**config.mk**
```make
export PLATFORM = asap7
export DESIGN_NAME = pipe_skid_stage
export DESIGN_NICKNAME = d
export VERILOG_FILES = /design/src/rtl/pipe_pkg.sv /design/src/rtl/pipe_sat_counter.sv /design/src/rtl/pipe_skid_stage.sv
export SDC_FILE = /design/constraint.sdc
export NUM_CORES = 1
export LEC_CHECK = 0
export ABC_AREA = 1
export CAP_MARGIN = 20
export CORE_ASPECT_RATIO = 0.7
export CORE_MARGIN = 3
export CORE_UTILIZATION = 47
export CORNER = TC
export DETAILED_ROUTE_END_ITERATION = 6
export DONT_BUFFER_PORTS = 1
export SLEW_MARGIN = 40
export SYNTH_ARGS = -nofsm -noshare
export SYNTH_HDL_FRONTEND = slang
export SYNTH_SLANG_ARGS = --single-unit
```
**constraint.sdc**
```tcl
# times in ps, capacitances in fF
create_clock -name clk -period 2120 [get_ports clk]
set_input_delay 212 -clock clk [delete_from_list [all_inputs] [get_ports clk]]
set_output_delay 212 -clock clk [all_outputs]
set_load 3 [all_outputs]
```
**src/rtl/pipe_pkg.sv**
```systemverilog
// Shared definitions for the elastic pipeline stage registers: state encoding
// and the default bundle widths of the ID/EX, EX/MEM and MEM/WB stages.
package pipe_pkg;

  typedef enum logic [1:0] {
    ST_EMPTY = 2'd0,
    ST_ONE   = 2'd1,
    ST_FULL  = 2'd2
  } stage_state_e;

  localparam int IDEX_CTRL_W  = 16;
  localparam int IDEX_DATA_W  = 96;
  localparam int EXMEM_CTRL_W = 8;
  localparam int EXMEM_DATA_W = 69;
  localparam int MEMWB_CTRL_W = 4;
  localparam int MEMWB_DATA_W = 69;

endpackage

```
**src/rtl/pipe_sat_counter.sv**
```systemverilog
// Saturating up-counter with synchronous clear, shared by the performance
// counters of the pipeline.
module pipe_sat_counter #(
  parameter int W = 16
) (
  input  logic         clk,
  input  logic         rst,
  input  logic         inc,
  input  logic         clr,
  output logic [W-1:0] count
);

  // Clear wins over increment; the count sticks at all-ones.
  always_ff @(posedge clk or posedge rst) begin
    if (rst) begin
      count <= '0;
    end else if (clr) begin
      count <= '0;
    end else if (inc && (count != {W{1'b1}})) begin
      count <= count + 1'b1;
    end
  end

endmodule

```
**src/rtl/pipe_skid_stage.sv**
```systemverilog
// Elastic valid/ready pipeline stage with a main register and one skid entry,
// flush support and a saturating bubble counter.
module pipe_skid_stage
  import pipe_pkg::*;
#(
  parameter int CTRL_W              = IDEX_CTRL_W,
  parameter int DATA_W              = IDEX_DATA_W,
  parameter bit CLEAR_DATA_ON_FLUSH = 1'b1,
  parameter int CNT_W               = 16
) (
  input  logic              clk,
  input  logic              rst,
  input  logic              flush,
  input  logic              in_valid,
  output logic              in_ready,
  input  logic [CTRL_W-1:0] in_ctrl,
  input  logic [DATA_W-1:0] in_data,
  output logic              out_valid,
  input  logic              out_ready,
  output logic [CTRL_W-1:0] out_ctrl,
  output logic [DATA_W-1:0] out_data,
  input  logic              cnt_clr,
  output logic [CNT_W-1:0]  bubble_cnt
);

  stage_state_e      state, state_next;
  logic [CTRL_W-1:0] skid_ctrl;
  logic [DATA_W-1:0] skid_data;
  logic              in_fire, out_fire;
  logic              load_main_in, load_main_skid, load_skid;

  // Ready depends only on the registered state, breaking the out_ready path.
  assign in_ready  = (state != ST_FULL) & ~rst;
  assign out_valid = (state != ST_EMPTY);
  assign in_fire   = in_valid & in_ready;
  assign out_fire  = out_valid & out_ready;

  always_ff @(posedge clk or posedge rst) begin
    if (rst) state <= ST_EMPTY;
    else     state <= state_next;
  end

  always_comb begin
    state_next     = state;
    load_main_in   = 1'b0;
    load_main_skid = 1'b0;
    load_skid      = 1'b0;
    if (flush) begin
      state_next = ST_EMPTY;
    end else begin
      case (state)
        ST_EMPTY: begin
          if (in_fire) begin
            load_main_in = 1'b1;
            state_next   = ST_ONE;
          end
        end
        ST_ONE: begin
          if (in_fire && out_fire) begin
            load_main_in = 1'b1;
          end else if (in_fire) begin
            load_skid  = 1'b1;
            state_next = ST_FULL;
          end else if (out_fire) begin
            state_next = ST_EMPTY;
          end
        end
        ST_FULL: begin
          if (out_fire) begin
            load_main_skid = 1'b1;
            state_next     = ST_ONE;
          end
        end
        default: state_next = ST_EMPTY;
      endcase
    end
  end

  // Control is always scrubbed on flush so a discarded entry can never
  // trigger side effects; data scrubbing is optional.
  always_ff @(posedge clk or posedge rst) begin
    if (rst) begin
      out_ctrl  <= '0;
      out_data  <= '0;
      skid_ctrl <= '0;
      skid_data <= '0;
    end else if (flush) begin
      out_ctrl  <= '0;
      skid_ctrl <= '0;
      if (CLEAR_DATA_ON_FLUSH) begin
        out_data  <= '0;
        skid_data <= '0;
      end
    end else begin
      if (load_main_in) begin
        out_ctrl <= in_ctrl;
        out_data <= in_data;
      end else if (load_main_skid) begin
        out_ctrl <= skid_ctrl;
        out_data <= skid_data;
      end
      if (load_skid) begin
        skid_ctrl <= in_ctrl;
        skid_data <= in_data;
      end
    end
  end

  pipe_sat_counter #(
    .W(CNT_W)
  ) u_bubble_cnt (
    .clk  (clk),
    .rst  (rst),
    .inc  (~out_valid),
    .clr  (cnt_clr),
    .count(bubble_cnt)
  );

endmodule

```
==> impl_metrics.tcl, run 1 <==
set metrics [dict create \
    run_status "finished, final reports clean" \
    max-vdd-ir-drop_mv 0.6900 \
    place.port_buffers 0 \
    whs_endpoint "skid_data[39]" \
    min_from "skid_data[39]" \
    grt_first_pass_wirelength_mm 7.904 \
    critPathCaptureType "register" \
    critPathBufInv 8 \
    netlist_instances 1836 \
    die_x_um 32.30 \
    combinationalPowerShare 0.254 \
    sequential_cell_area_um2 91.74 \
    router_iterations_before_antenna_repair 4 \
    tightestPinTransition_ps 179.3 \
    p_total_w 0.0002767 \
    synth_cell_types 25 \
    static-leakage-power_nw 172.7 \
    cp_data_arrival_time_ps 643 \
    final_nets 2150 \
    maxSlewHeadroom 0.4396 \
    area_contributors_post_synth "DFFASRHQNx1 40%, NAND2x1 14%, NOR2x1 14%" \
    cts_tree "built" \
    final_worst_path_cycle_share 0.2749 \
    multi_input_area_um2 108.9 \
    power.clock.fraction 0.367 \
    cts-hold-fix-buffers 0 \
    postSynthRegisterBits 242 \
    route.detailed.vias_per_inst 6.527 \
    ys_async_sr_fraction 1.000 \
    r2r_setup_slack_ps 1615 \
    post-cts-setup-buffers 0 \
    cp_max_fo 60 \
    report.final.slew_viol_count 0 \
    final_util 0.5285 \
    die_area_um2 788.2 \
    wire_per_inst_um 2.398 \
    reg2reg_to "out_data[15]" \
    hold_viol_final 0 \
    netlist_area_um2 227.5 \
    finClkSkew_ps 7.076 \
    power_density_nw_per_um2 1103 \
    cts_root_buffer "BUFx8" \
    global_route.usage.total 0.07911 \
    final.hold.worst_slack_ps 73.19 \
    start_util 0.4792 \
    design.portCount 248 \
    final.setup.tns_ps 0 \
    timing.critical_path.slowest_cell_delay_ps 52 \
    grt_max_degree 107 \
    r2r_start "state[0]" \
    finalWirelength_mm 5.293 \
    final.min_clock_period_ps 582.7 \
    cpLargestDelayFamily "buffers and inverters" \
    clkLatencyLatePin_ps 84 \
    sequentialPowerShare 0.379 \
    drive_above_1_share 0.1000 \
    clk_pin_slew_ps 16 \
    worstSetupStartpointType "input port" \
    grt_pass1_vias 12962 \
    ys_seq_area_frac 0.4032 \
    critical_path.cell_chain "BUFx24 > BUFx24 > INVx3 > AND3x1 > BUFx3 > BUFx16f > BUFx3 > BUFx16f > BUFx16f > NAND2x1 > NAND2x1" \
    ys.flop_type "DFFASRHQNx1" \
    final_setup_violations 0 \
    place.detailed.hpwl_mm 3.627 \
    cp.required_ps 2180 \
    max-clock-path-buffers 3 \
    hold-path-cell-count 3 \
    final_cell_area_um2 250.9 \
    internal-power_w 0.0001758 \
    detail_route.iter0.violations 200 \
    cap_violations 0 \
    master_of_the_slowest_instance_on_the_critical_path "BUFx24" \
    cts.repair.resized 0 \
    rows 67 \
    via_count 14405 \
    fp.coreArea_um2 474.8 \
    power.switching_w 0.0001008 \
    critical_path.most_common_cell "BUFx16f" \
    worst_r2r_path_depth 8 \
    drc_errors 0 \
    post_syn_area_per_cell_um2 0.1239 \
    filler_cell_count 2524 \
    cts_made_buffers 15 \
    cts.htree.levels 1 \
    synth_top_area_share 0.4032 \
    antenna_cells 0 \
    detail-route-antenna-nets 0 \
    fmaxAchievable_mhz 1716 \
    synth_most_common_cell "NAND2x1" \
    power.switching_fraction 0.3642 \
    cts.sinks 242 \
    synthDominantAreaCellType "DFFASRHQNx1" \
    flow.area_growth_from_synthesis_pct 10.28 \
    netlist_top_cells_count "371 x NAND2x1, 367 x INVx1, 354 x NOR2x1" \
    die_height_um 24.41 \
    hold_class "reg -> reg" \
    timing.setup.critical_path_class "in -> reg" \
    dpl_cell_area_um2 239.7 \
    globalRouteOverflowTotal 0 \
    setup_repair_after_global_routing_missed_its_margin "no" \
    yosys_warnings 1 \
    gpl.final_weighted_congestion 0.5346 \
]
power by group through the flow:
| stage | Clock, W | Combinational (W) | Sequential [W] |
|---|---|---|---|
| floorplan | 0 | 0.0000602 | 0.000106 |
| global placement | 0 | 0.0000631 | 0.000107 |
| detailed placement | 0 | 0.0000683 | 0.000107 |
| CTS | 0.000104 | 0.0000685 | 0.000105 |
| global route | 0.000108 | 0.0000747 | 0.000105 |
| finish | 0.000102 | 0.0000702 | 0.000105 |
area by class of cell:
type / count / area share
tie cells: 242 / 0.04219
well taps: 168 / 0.01953
repair buffers: 51 / 0.05149
clock buffers: 24 / 0.02232
multi-input cells: 1112 / 0.4342
inverters: 368 / 0.06462
flip-flops and latches: 242 / 0.3656
cells by family after synthesis:
kind of cell,Yosys count,share of synthesized area
flops,242,0.4032
buf+inv,481,0.1177
simple gates,1073,0.4574
other cells,1,0.0001923
compound gates,31,0.01577
xor+xnor,8,0.005640
through the flow:
stage	std cells	setup WS, ps
final	2207	1537
after global routing	2207	1515
after CTS	2190	1568
after detailed placement	2166	1484
after global placement	2148	1435
after floorplan	2077	1241
sequential cells by signal, indices dropped and copies added (netlist names):
register            cells
out_data               96
skid_data              96
out_ctrl               16
skid_ctrl              16
u_bubble_cnt.count     16
state                   2
tightest hold or removal path: stages, from the launching register on:
cell and delay (ps):
DFFASRHQNx1 55, INVx1 11, NAND2x1 13, NAND2x1 9
cell usage in the layout (no fill, tap or decap):
cell         count
NAND2x1        371
INVx1          364
NOR2x1         354
DFFASRHQNx1    242
TIEHIx1        242
AND2x2         114
NOR3x1         113
AND4x1         112
BUFx16f         26
OAI21x1         21
BUFx3           12
BUFx24           9
XOR2x2           8
BUFx12f          7
AOI21x1          6
BUFx8            6
BUFx6f           5
BUFx2            4
BUFx10           4
AND3x1           3
AO21x1           3
INVx3            2
OR3x1            2
BUFx12           2
INVx2            1
NAND3x2          1
NAND2x2          1
OR2x2            1
AOI211x1         1
NAND3x1          1
INVx4            1
worst max path at each step:
stage / startpoint / cells past startpoint / end
2_1_floorplan: rst / 1 / out_ctrl[0]
3_3_place_gp: rst / 8 / out_ctrl[6]
3_5_place_dp: rst / 7 / out_data[22]
4_1_cts: rst / 7 / out_data[27]
5_1_grt: flush / 11 / skid_ctrl[5]
6_report: flush / 11 / skid_ctrl[4]
routing by layer:
metal / wire (um) / vias to the layer above / global-route usage / share of wire
M5: 342 / 4 / 0.02650 / 0.065
M7: 0 / - / 0 / 0
M4: 598 / 197 / 0.03608 / 0.11
M2: 2004 / 7931 / 0.1767 / 0.38
M3: 2348 / 717 / 0.1490 / 0.44
M6: 0 / 0 / 0 / 0
M1: - / 5556 / - / -
Power figures use the tool's default switching activity.
==> run 2, diff against run 1 <==
- clock period: 2120 -> 570 ps (I/O delays scaled with it)
==> impl_metrics.tcl, run 2 (synthesized netlist as in run 1, its figures left out) <==
set metrics [dict create \
    detail_route.wirelength.m2_mm 2.005 \
    antenna_cells 0 \
    drc_errors 0 \
    cts.htree.levels 1 \
    detail-route-antenna-nets 0 \
    final.hold.worst_slack_ps 3.716 \
    die_height_um 24.41 \
    globalRouteOverflowTotal 0 \
    grt_max_degree 118 \
    critPathBufInv 3 \
    cp.required_ps 634 \
    place.detailed.hpwl_mm 3.454 \
    timing.setup.critical_path_class "reg -> reg" \
    master_of_the_slowest_instance_on_the_critical_path "AND3x1" \
    cts_root_buffer "BUFx8" \
    max-vdd-ir-drop_mv 2.480 \
    cts_tree "built" \
    place.port_buffers 0 \
    setup_repair_after_global_routing_missed_its_margin "no" \
    post-cts-setup-buffers 0 \
    final.min_clock_period_ps 409.2 \
    maxSlewHeadroom 0.3364 \
    tightestPinTransition_ps 212.3 \
    die_area_um2 788.2 \
    run_status "finished, final reports clean" \
    filler_cell_count 2630 \
    flow.area_growth_from_synthesis_pct 15.48 \
    fp.coreArea_um2 474.8 \
    critical_path.most_common_cell "NAND2x1" \
    worstSetupStartpointType "register" \
    final_worst_path_cycle_share 0.7178 \
    hold_class "in -> reg" \
    rows 67 \
    reg.largest.list "out_data (96), skid_data (96)" \
    detail_route.iter0.violations 194 \
    report.final.slew_viol_count 0 \
    final_setup_violations 0 \
    final_nets 2361 \
    mostFrequentLayoutCells "371 x NAND2x1, 364 x INVx1, 354 x NOR2x1, 242 x DFFASRHQNx1, 242 x TIEHIx1" \
    cp_data_arrival_time_ps 473 \
    wire_per_inst_um 2.226 \
    via_count 15308 \
    cpLargestDelayFamily "simple AND/OR/NAND/NOR gates" \
    router_iterations_before_antenna_repair 4 \
    drive_above_1_share 0.1837 \
    final.setup.tns_ps 0 \
    cts.sinks 242 \
    finClkSkew_ps 6.637 \
    max-clock-path-buffers 3 \
    timing.critical_path.slowest_cell_delay_ps 70 \
    static-leakage-power_nw 185.8 \
    hold_viol_final 0 \
    clkLatencyLatePin_ps 83 \
    cp_max_fo 60 \
    route.detailed.vias_per_inst 6.336 \
    final_common_cell "NAND2x1" \
    gpl.final_weighted_congestion 0.5424 \
    grt_pass1_vias 13987 \
    finalWirelength_mm 5.379 \
    critPathCaptureType "register" \
    cts_made_buffers 15 \
    critical_path.cell_chain "INVx2 > AOI21x1 > NAND2x2 > NOR2x1 > AND3x1 > BUFx24 > NAND2x1 > BUFx2 > NAND2x1" \
    power_density_nw_per_um2 3946 \
    detailed_routed_wire_length_on_m4_um 553 \
    cap_violations 0 \
    detailroute.wirelength.m3_mm 2.534 \
    grt_first_pass_wirelength_mm 8.113 \
    global_route.usage.total 0.08010 \
    design.portCount 248 \
    start_util 0.4792 \
    clk_pin_slew_ps 18 \
    die_x_um 32.30 \
    fmaxAchievable_mhz 2444 \
]
## run 2: report_power, final
group / internal (W) / switching, W
Combinational: 0.0000894 / 0.000188
Sequential: 0.000369 / 0.0000213
Clock: 0.000192 / 0.000177
## run 2: final cells by class
cell class,count,area [um2],area share
multi-input cells,1112,108.9,0.4147
clock buffers,21,5.249,0.01998
repair buffers,262,24.98,0.09507
tie cells,242,10.59,0.04029
inverters,368,16.24,0.06182
flip-flops and latches,242,91.74,0.3492
well taps,168,4.899,0.01865
clock inverters,1,0.08748,0.0003330
## run 2: path summary, 6_finish.rpt
path / start / end / slack (ps) / cells after the start
setup / recovery: state[1] / skid_data[46] / 161 / 9
hold / removal: in_data[29] / out_data[29] / 4 / 4
setup reg to reg: state[1] / skid_data[46] / 161 / 9
hold reg to reg: skid_ctrl[0] / skid_ctrl[0] / 73 / 3
max in group asynchronous: rst / u_bubble_cnt.count[4] / 446 / 5
min in group asynchronous: rst / state[1] / 16 / 4
## run 2: worst min-delay path, stage by stage
cell    delay (ps)
INVx1            7
NOR3x1          14
NOR2x1          14
NOR2x1          10
## run 2: timing repair
item                       CTS  global route
resized for setup            0             0
hold endpoints to repair   261             3
hold buffers               230             1
setup endpoints to repair    0             0
## run 2: per-layer routing
| metal | global-route usage | part of all wire | vias up |
|---|---|---|---|
| M2 | 0.1770 | 0.37 | 8336 |
| M6 | 0 | 0 | 0 |
| M5 | 0.02196 | 0.053 | 2 |
| M7 | 0 | 0 | - |
| M1 | - | - | 5976 |
| M4 | 0.03074 | 0.10 | 197 |
| M3 | 0.1607 | 0.47 | 797 |
## run 2: per-stage QoR
step	cell area (um2)	cells	power, W	utilization	setup WS [ps]
2_1_floorplan	238.1	2077	0.0006176	-	187.8
3_3_place_gp	234.9	2148	0.0006316	0.4948	179.5
3_5_place_dp	237.2	2154	0.0006370	0.4996	185.1
4_1_cts	259.3	2406	0.001030	0.5462	170.7
5_1_grt	262.7	2416	0.001076	0.5534	145.3
6_report	262.7	2416	0.001037	0.5534	160.8
==> run 3, diff against run 2 <==
- ABC_AREA: 1 -> 0
- clock period: 570 -> 395 ps (I/O delays scaled with it)
==> impl_metrics.tcl, run 3 <==
set metrics [dict create \
    cts.sinks 242 \
    clk_pin_slew_ps 19 \
    static-leakage-power_nw 170.6 \
    globalRouteOverflowTotal 0 \
    startpoint "state[1]" \
    netlist_instances 1230 \
    power.switching_w 0.0004123 \
    finalWirelength_mm 4.950 \
    post-cts-setup-buffers 0 \
    place.detailed.hpwl_mm 3.149 \
    fp.coreArea_um2 381.4 \
    cts.htree.levels 1 \
    crit_path_end "out_ctrl[7]" \
    power_density_nw_per_um2 5524 \
    antenna_cells 0 \
    place.port_buffers 0 \
    final_common_cell "BUFx2" \
    detail-route-antenna-nets 0 \
    reg.largest.list "out_data (96), skid_data (96)" \
    rows 60 \
    combinationalPowerShare 0.184 \
    grt_first_pass_wirelength_mm 7.256 \
    maxSlewHeadroom 0.3985 \
    filler_cell_count 1967 \
    detailed_routed_wire_length_on_m4_um 598 \
    clkLatencyLatePin_ps 83 \
    via_count 13508 \
    netlist_area_um2 183.5 \
    cp.required_ps 468 \
    mostFrequentLayoutCells "349 x BUFx2, 246 x INVx1, 242 x DFFASRHQNx1, 242 x TIEHIx1, 123 x AND3x1" \
    postSynthRegisterBits 242 \
    flow.area_growth_from_synthesis_pct 24.21 \
    cts.repair.resized 0 \
    grt_max_degree 137 \
    final_setup_violations 0 \
    ys.flop_type "DFFASRHQNx1" \
    worst_r2r_path_depth 5 \
    synth_most_common_cell "INVx1" \
    run_status "finished, final reports clean" \
    synth_cell_types 27 \
    timing.setup.critical_path_class "reg -> reg" \
    critPathCaptureType "register" \
    power.switching_fraction 0.3275 \
    cts_root_buffer "BUFx8" \
    detail_route.wirelength.m2_mm 1.725 \
    r2r_setup_slack_ps 68 \
    ys_seq_area_frac 0.4999 \
    design.portCount 248 \
    hold_class "in -> reg" \
    global_route.usage.total 0.08483 \
    die_height_um 22.53 \
    sequentialPowerShare 0.368 \
    ys_async_sr_fraction 1.000 \
    fmaxAchievable_mhz 3062 \
    p_total_w 0.001259 \
    drc_errors 0 \
    cap_violations 0 \
    cts_tree "built" \
    wire_per_inst_um 2.609 \
    grt_pass1_vias 12363 \
    drive_above_1_share 0.3680 \
    gpl.final_weighted_congestion 0.5335 \
    final.min_clock_period_ps 326.6 \
    die_x_um 29.62 \
    detail_route.iter0.violations 267 \
    final.setup.tns_ps 0 \
    synth_top_area_share 0.4999 \
    synthDominantAreaCellType "DFFASRHQNx1" \
    setup_repair_after_global_routing_missed_its_margin "no" \
    die_area_um2 667.3 \
    r2r_start "state[1]" \
    worstSetupStartpointType "register" \
    max-clock-path-buffers 3 \
    netlist_top_cells_count "248 x INVx1, 242 x DFFASRHQNx1, 123 x AND3x1" \
    dpl_cell_area_um2 193.3 \
    hold_viol_final 0 \
    cp_data_arrival_time_ps 400 \
    report.final.slew_viol_count 0 \
    area_contributors_post_synth "DFFASRHQNx1 50%, AOI211x1 11%, AO22x1 8.0%" \
    final_cell_area_um2 227.9 \
    cp_max_fo 19 \
    final_worst_path_cycle_share 0.8268 \
    start_util 0.4811 \
    cts_made_buffers 15 \
    reg2reg_to "out_ctrl[7]" \
    tightestPinTransition_ps 192.5 \
    power.clock.fraction 0.448 \
    finClkSkew_ps 6.669 \
    router_iterations_before_antenna_repair 4 \
    detailroute.wirelength.m3_mm 2.347 \
    route.detailed.vias_per_inst 7.121 \
    internal-power_w 0.0008466 \
    yosys_warnings 1 \
    final_nets 1888 \
    max-vdd-ir-drop_mv 3.261 \
    post_syn_area_per_cell_um2 0.1492 \
]
-- run 3: power groups by stage --
stage                     registers [W]  logic [W]  clock network [W]
after floorplan                0.000472   0.000154                  0
after global placement         0.000474   0.000173                  0
after detailed placement       0.000474   0.000173                  0
after CTS                      0.000464   0.000216           0.000572
after global routing           0.000464   0.000244           0.000591
final                          0.000463   0.000231           0.000564
-- run 3: logic make-up (layout without fill, tap and decap cells) --
family / Yosys count / in the layout / synth area share
xor+xnor: 5 / 5 / 0.004449
other cells: 1 / 242 / 0.0002384
simple gates: 275 / 275 / 0.1331
flops: 242 / 242 / 0.4999
compound gates: 356 / 356 / 0.2607
buf+inv: 351 / 657 / 0.1016
-- run 3: area by class of cell --
| cell class | count | area [um2] | share of cell area |
|---|---|---|---|
| inverters | 248 | 10.95 | 0.04804 |
| repair buffers | 385 | 31.99 | 0.1403 |
| well taps | 120 | 3.499 | 0.01535 |
| flip-flops and latches | 242 | 91.74 | 0.4025 |
| multi-input cells | 636 | 73.08 | 0.3206 |
| clock inverters | 2 | 0.4811 | 0.002111 |
| tie cells | 242 | 10.59 | 0.04644 |
| clock buffers | 22 | 5.613 | 0.02463 |
-- run 3: critical path, stage by stage (launching register included) --
cell	delay, ps
DFFASRHQNx1	79
AND3x1	47
AND2x2	75
BUFx3	57
AOI211x1	17
OA21x2	34
-- run 3: metal layers --
| layer | vias up | part of all wire | global-route usage |
|---|---|---|---|
| M6 | 0 | 0 | 0 |
| M5 | 0 | 0.056 | 0.02616 |
| M7 | - | 0 | 0 |
| M3 | 904 | 0.47 | 0.1679 |
| M2 | 7491 | 0.35 | 0.1857 |
| M1 | 4916 | - | - |
| M4 | 197 | 0.12 | 0.03548 |
-- run 3: worst min-delay path by stage --
stage	from	endpoint	depth (start not counted)	slack (ps)
global route	in_data[89]	out_data[89]	4	3
CTS	cnt_clr	u_bubble_cnt.count[15]	3	-22
detailed placement	cnt_clr	u_bubble_cnt.count[15]	1	35
floorplan	cnt_clr	u_bubble_cnt.count[15]	1	34
finish	in_ctrl[15]	out_ctrl[15]	4	8
global placement	cnt_clr	u_bubble_cnt.count[15]	1	34
-- run 3: through the flow --
| step | hold WS, ps | instances | worst slack [ps] | utilization |
|---|---|---|---|---|
| global route | 3.003 | 1897 | 56.35 | 0.5976 |
| floorplan | 34.11 | 1471 | 13.08 | - |
| CTS | -22.03 | 1850 | 71.06 | 0.5819 |
| global placement | 34.48 | 1517 | 74.34 | 0.5068 |
| finish | 7.913 | 1897 | 68.40 | 0.5976 |
| detailed placement | 34.75 | 1517 | 70.33 | 0.5068 |
-- run 3: repair_timing --
action                     CTS  global route
hold endpoints to repair   370           148
hold buffers               309            39
setup endpoints to repair    0             0
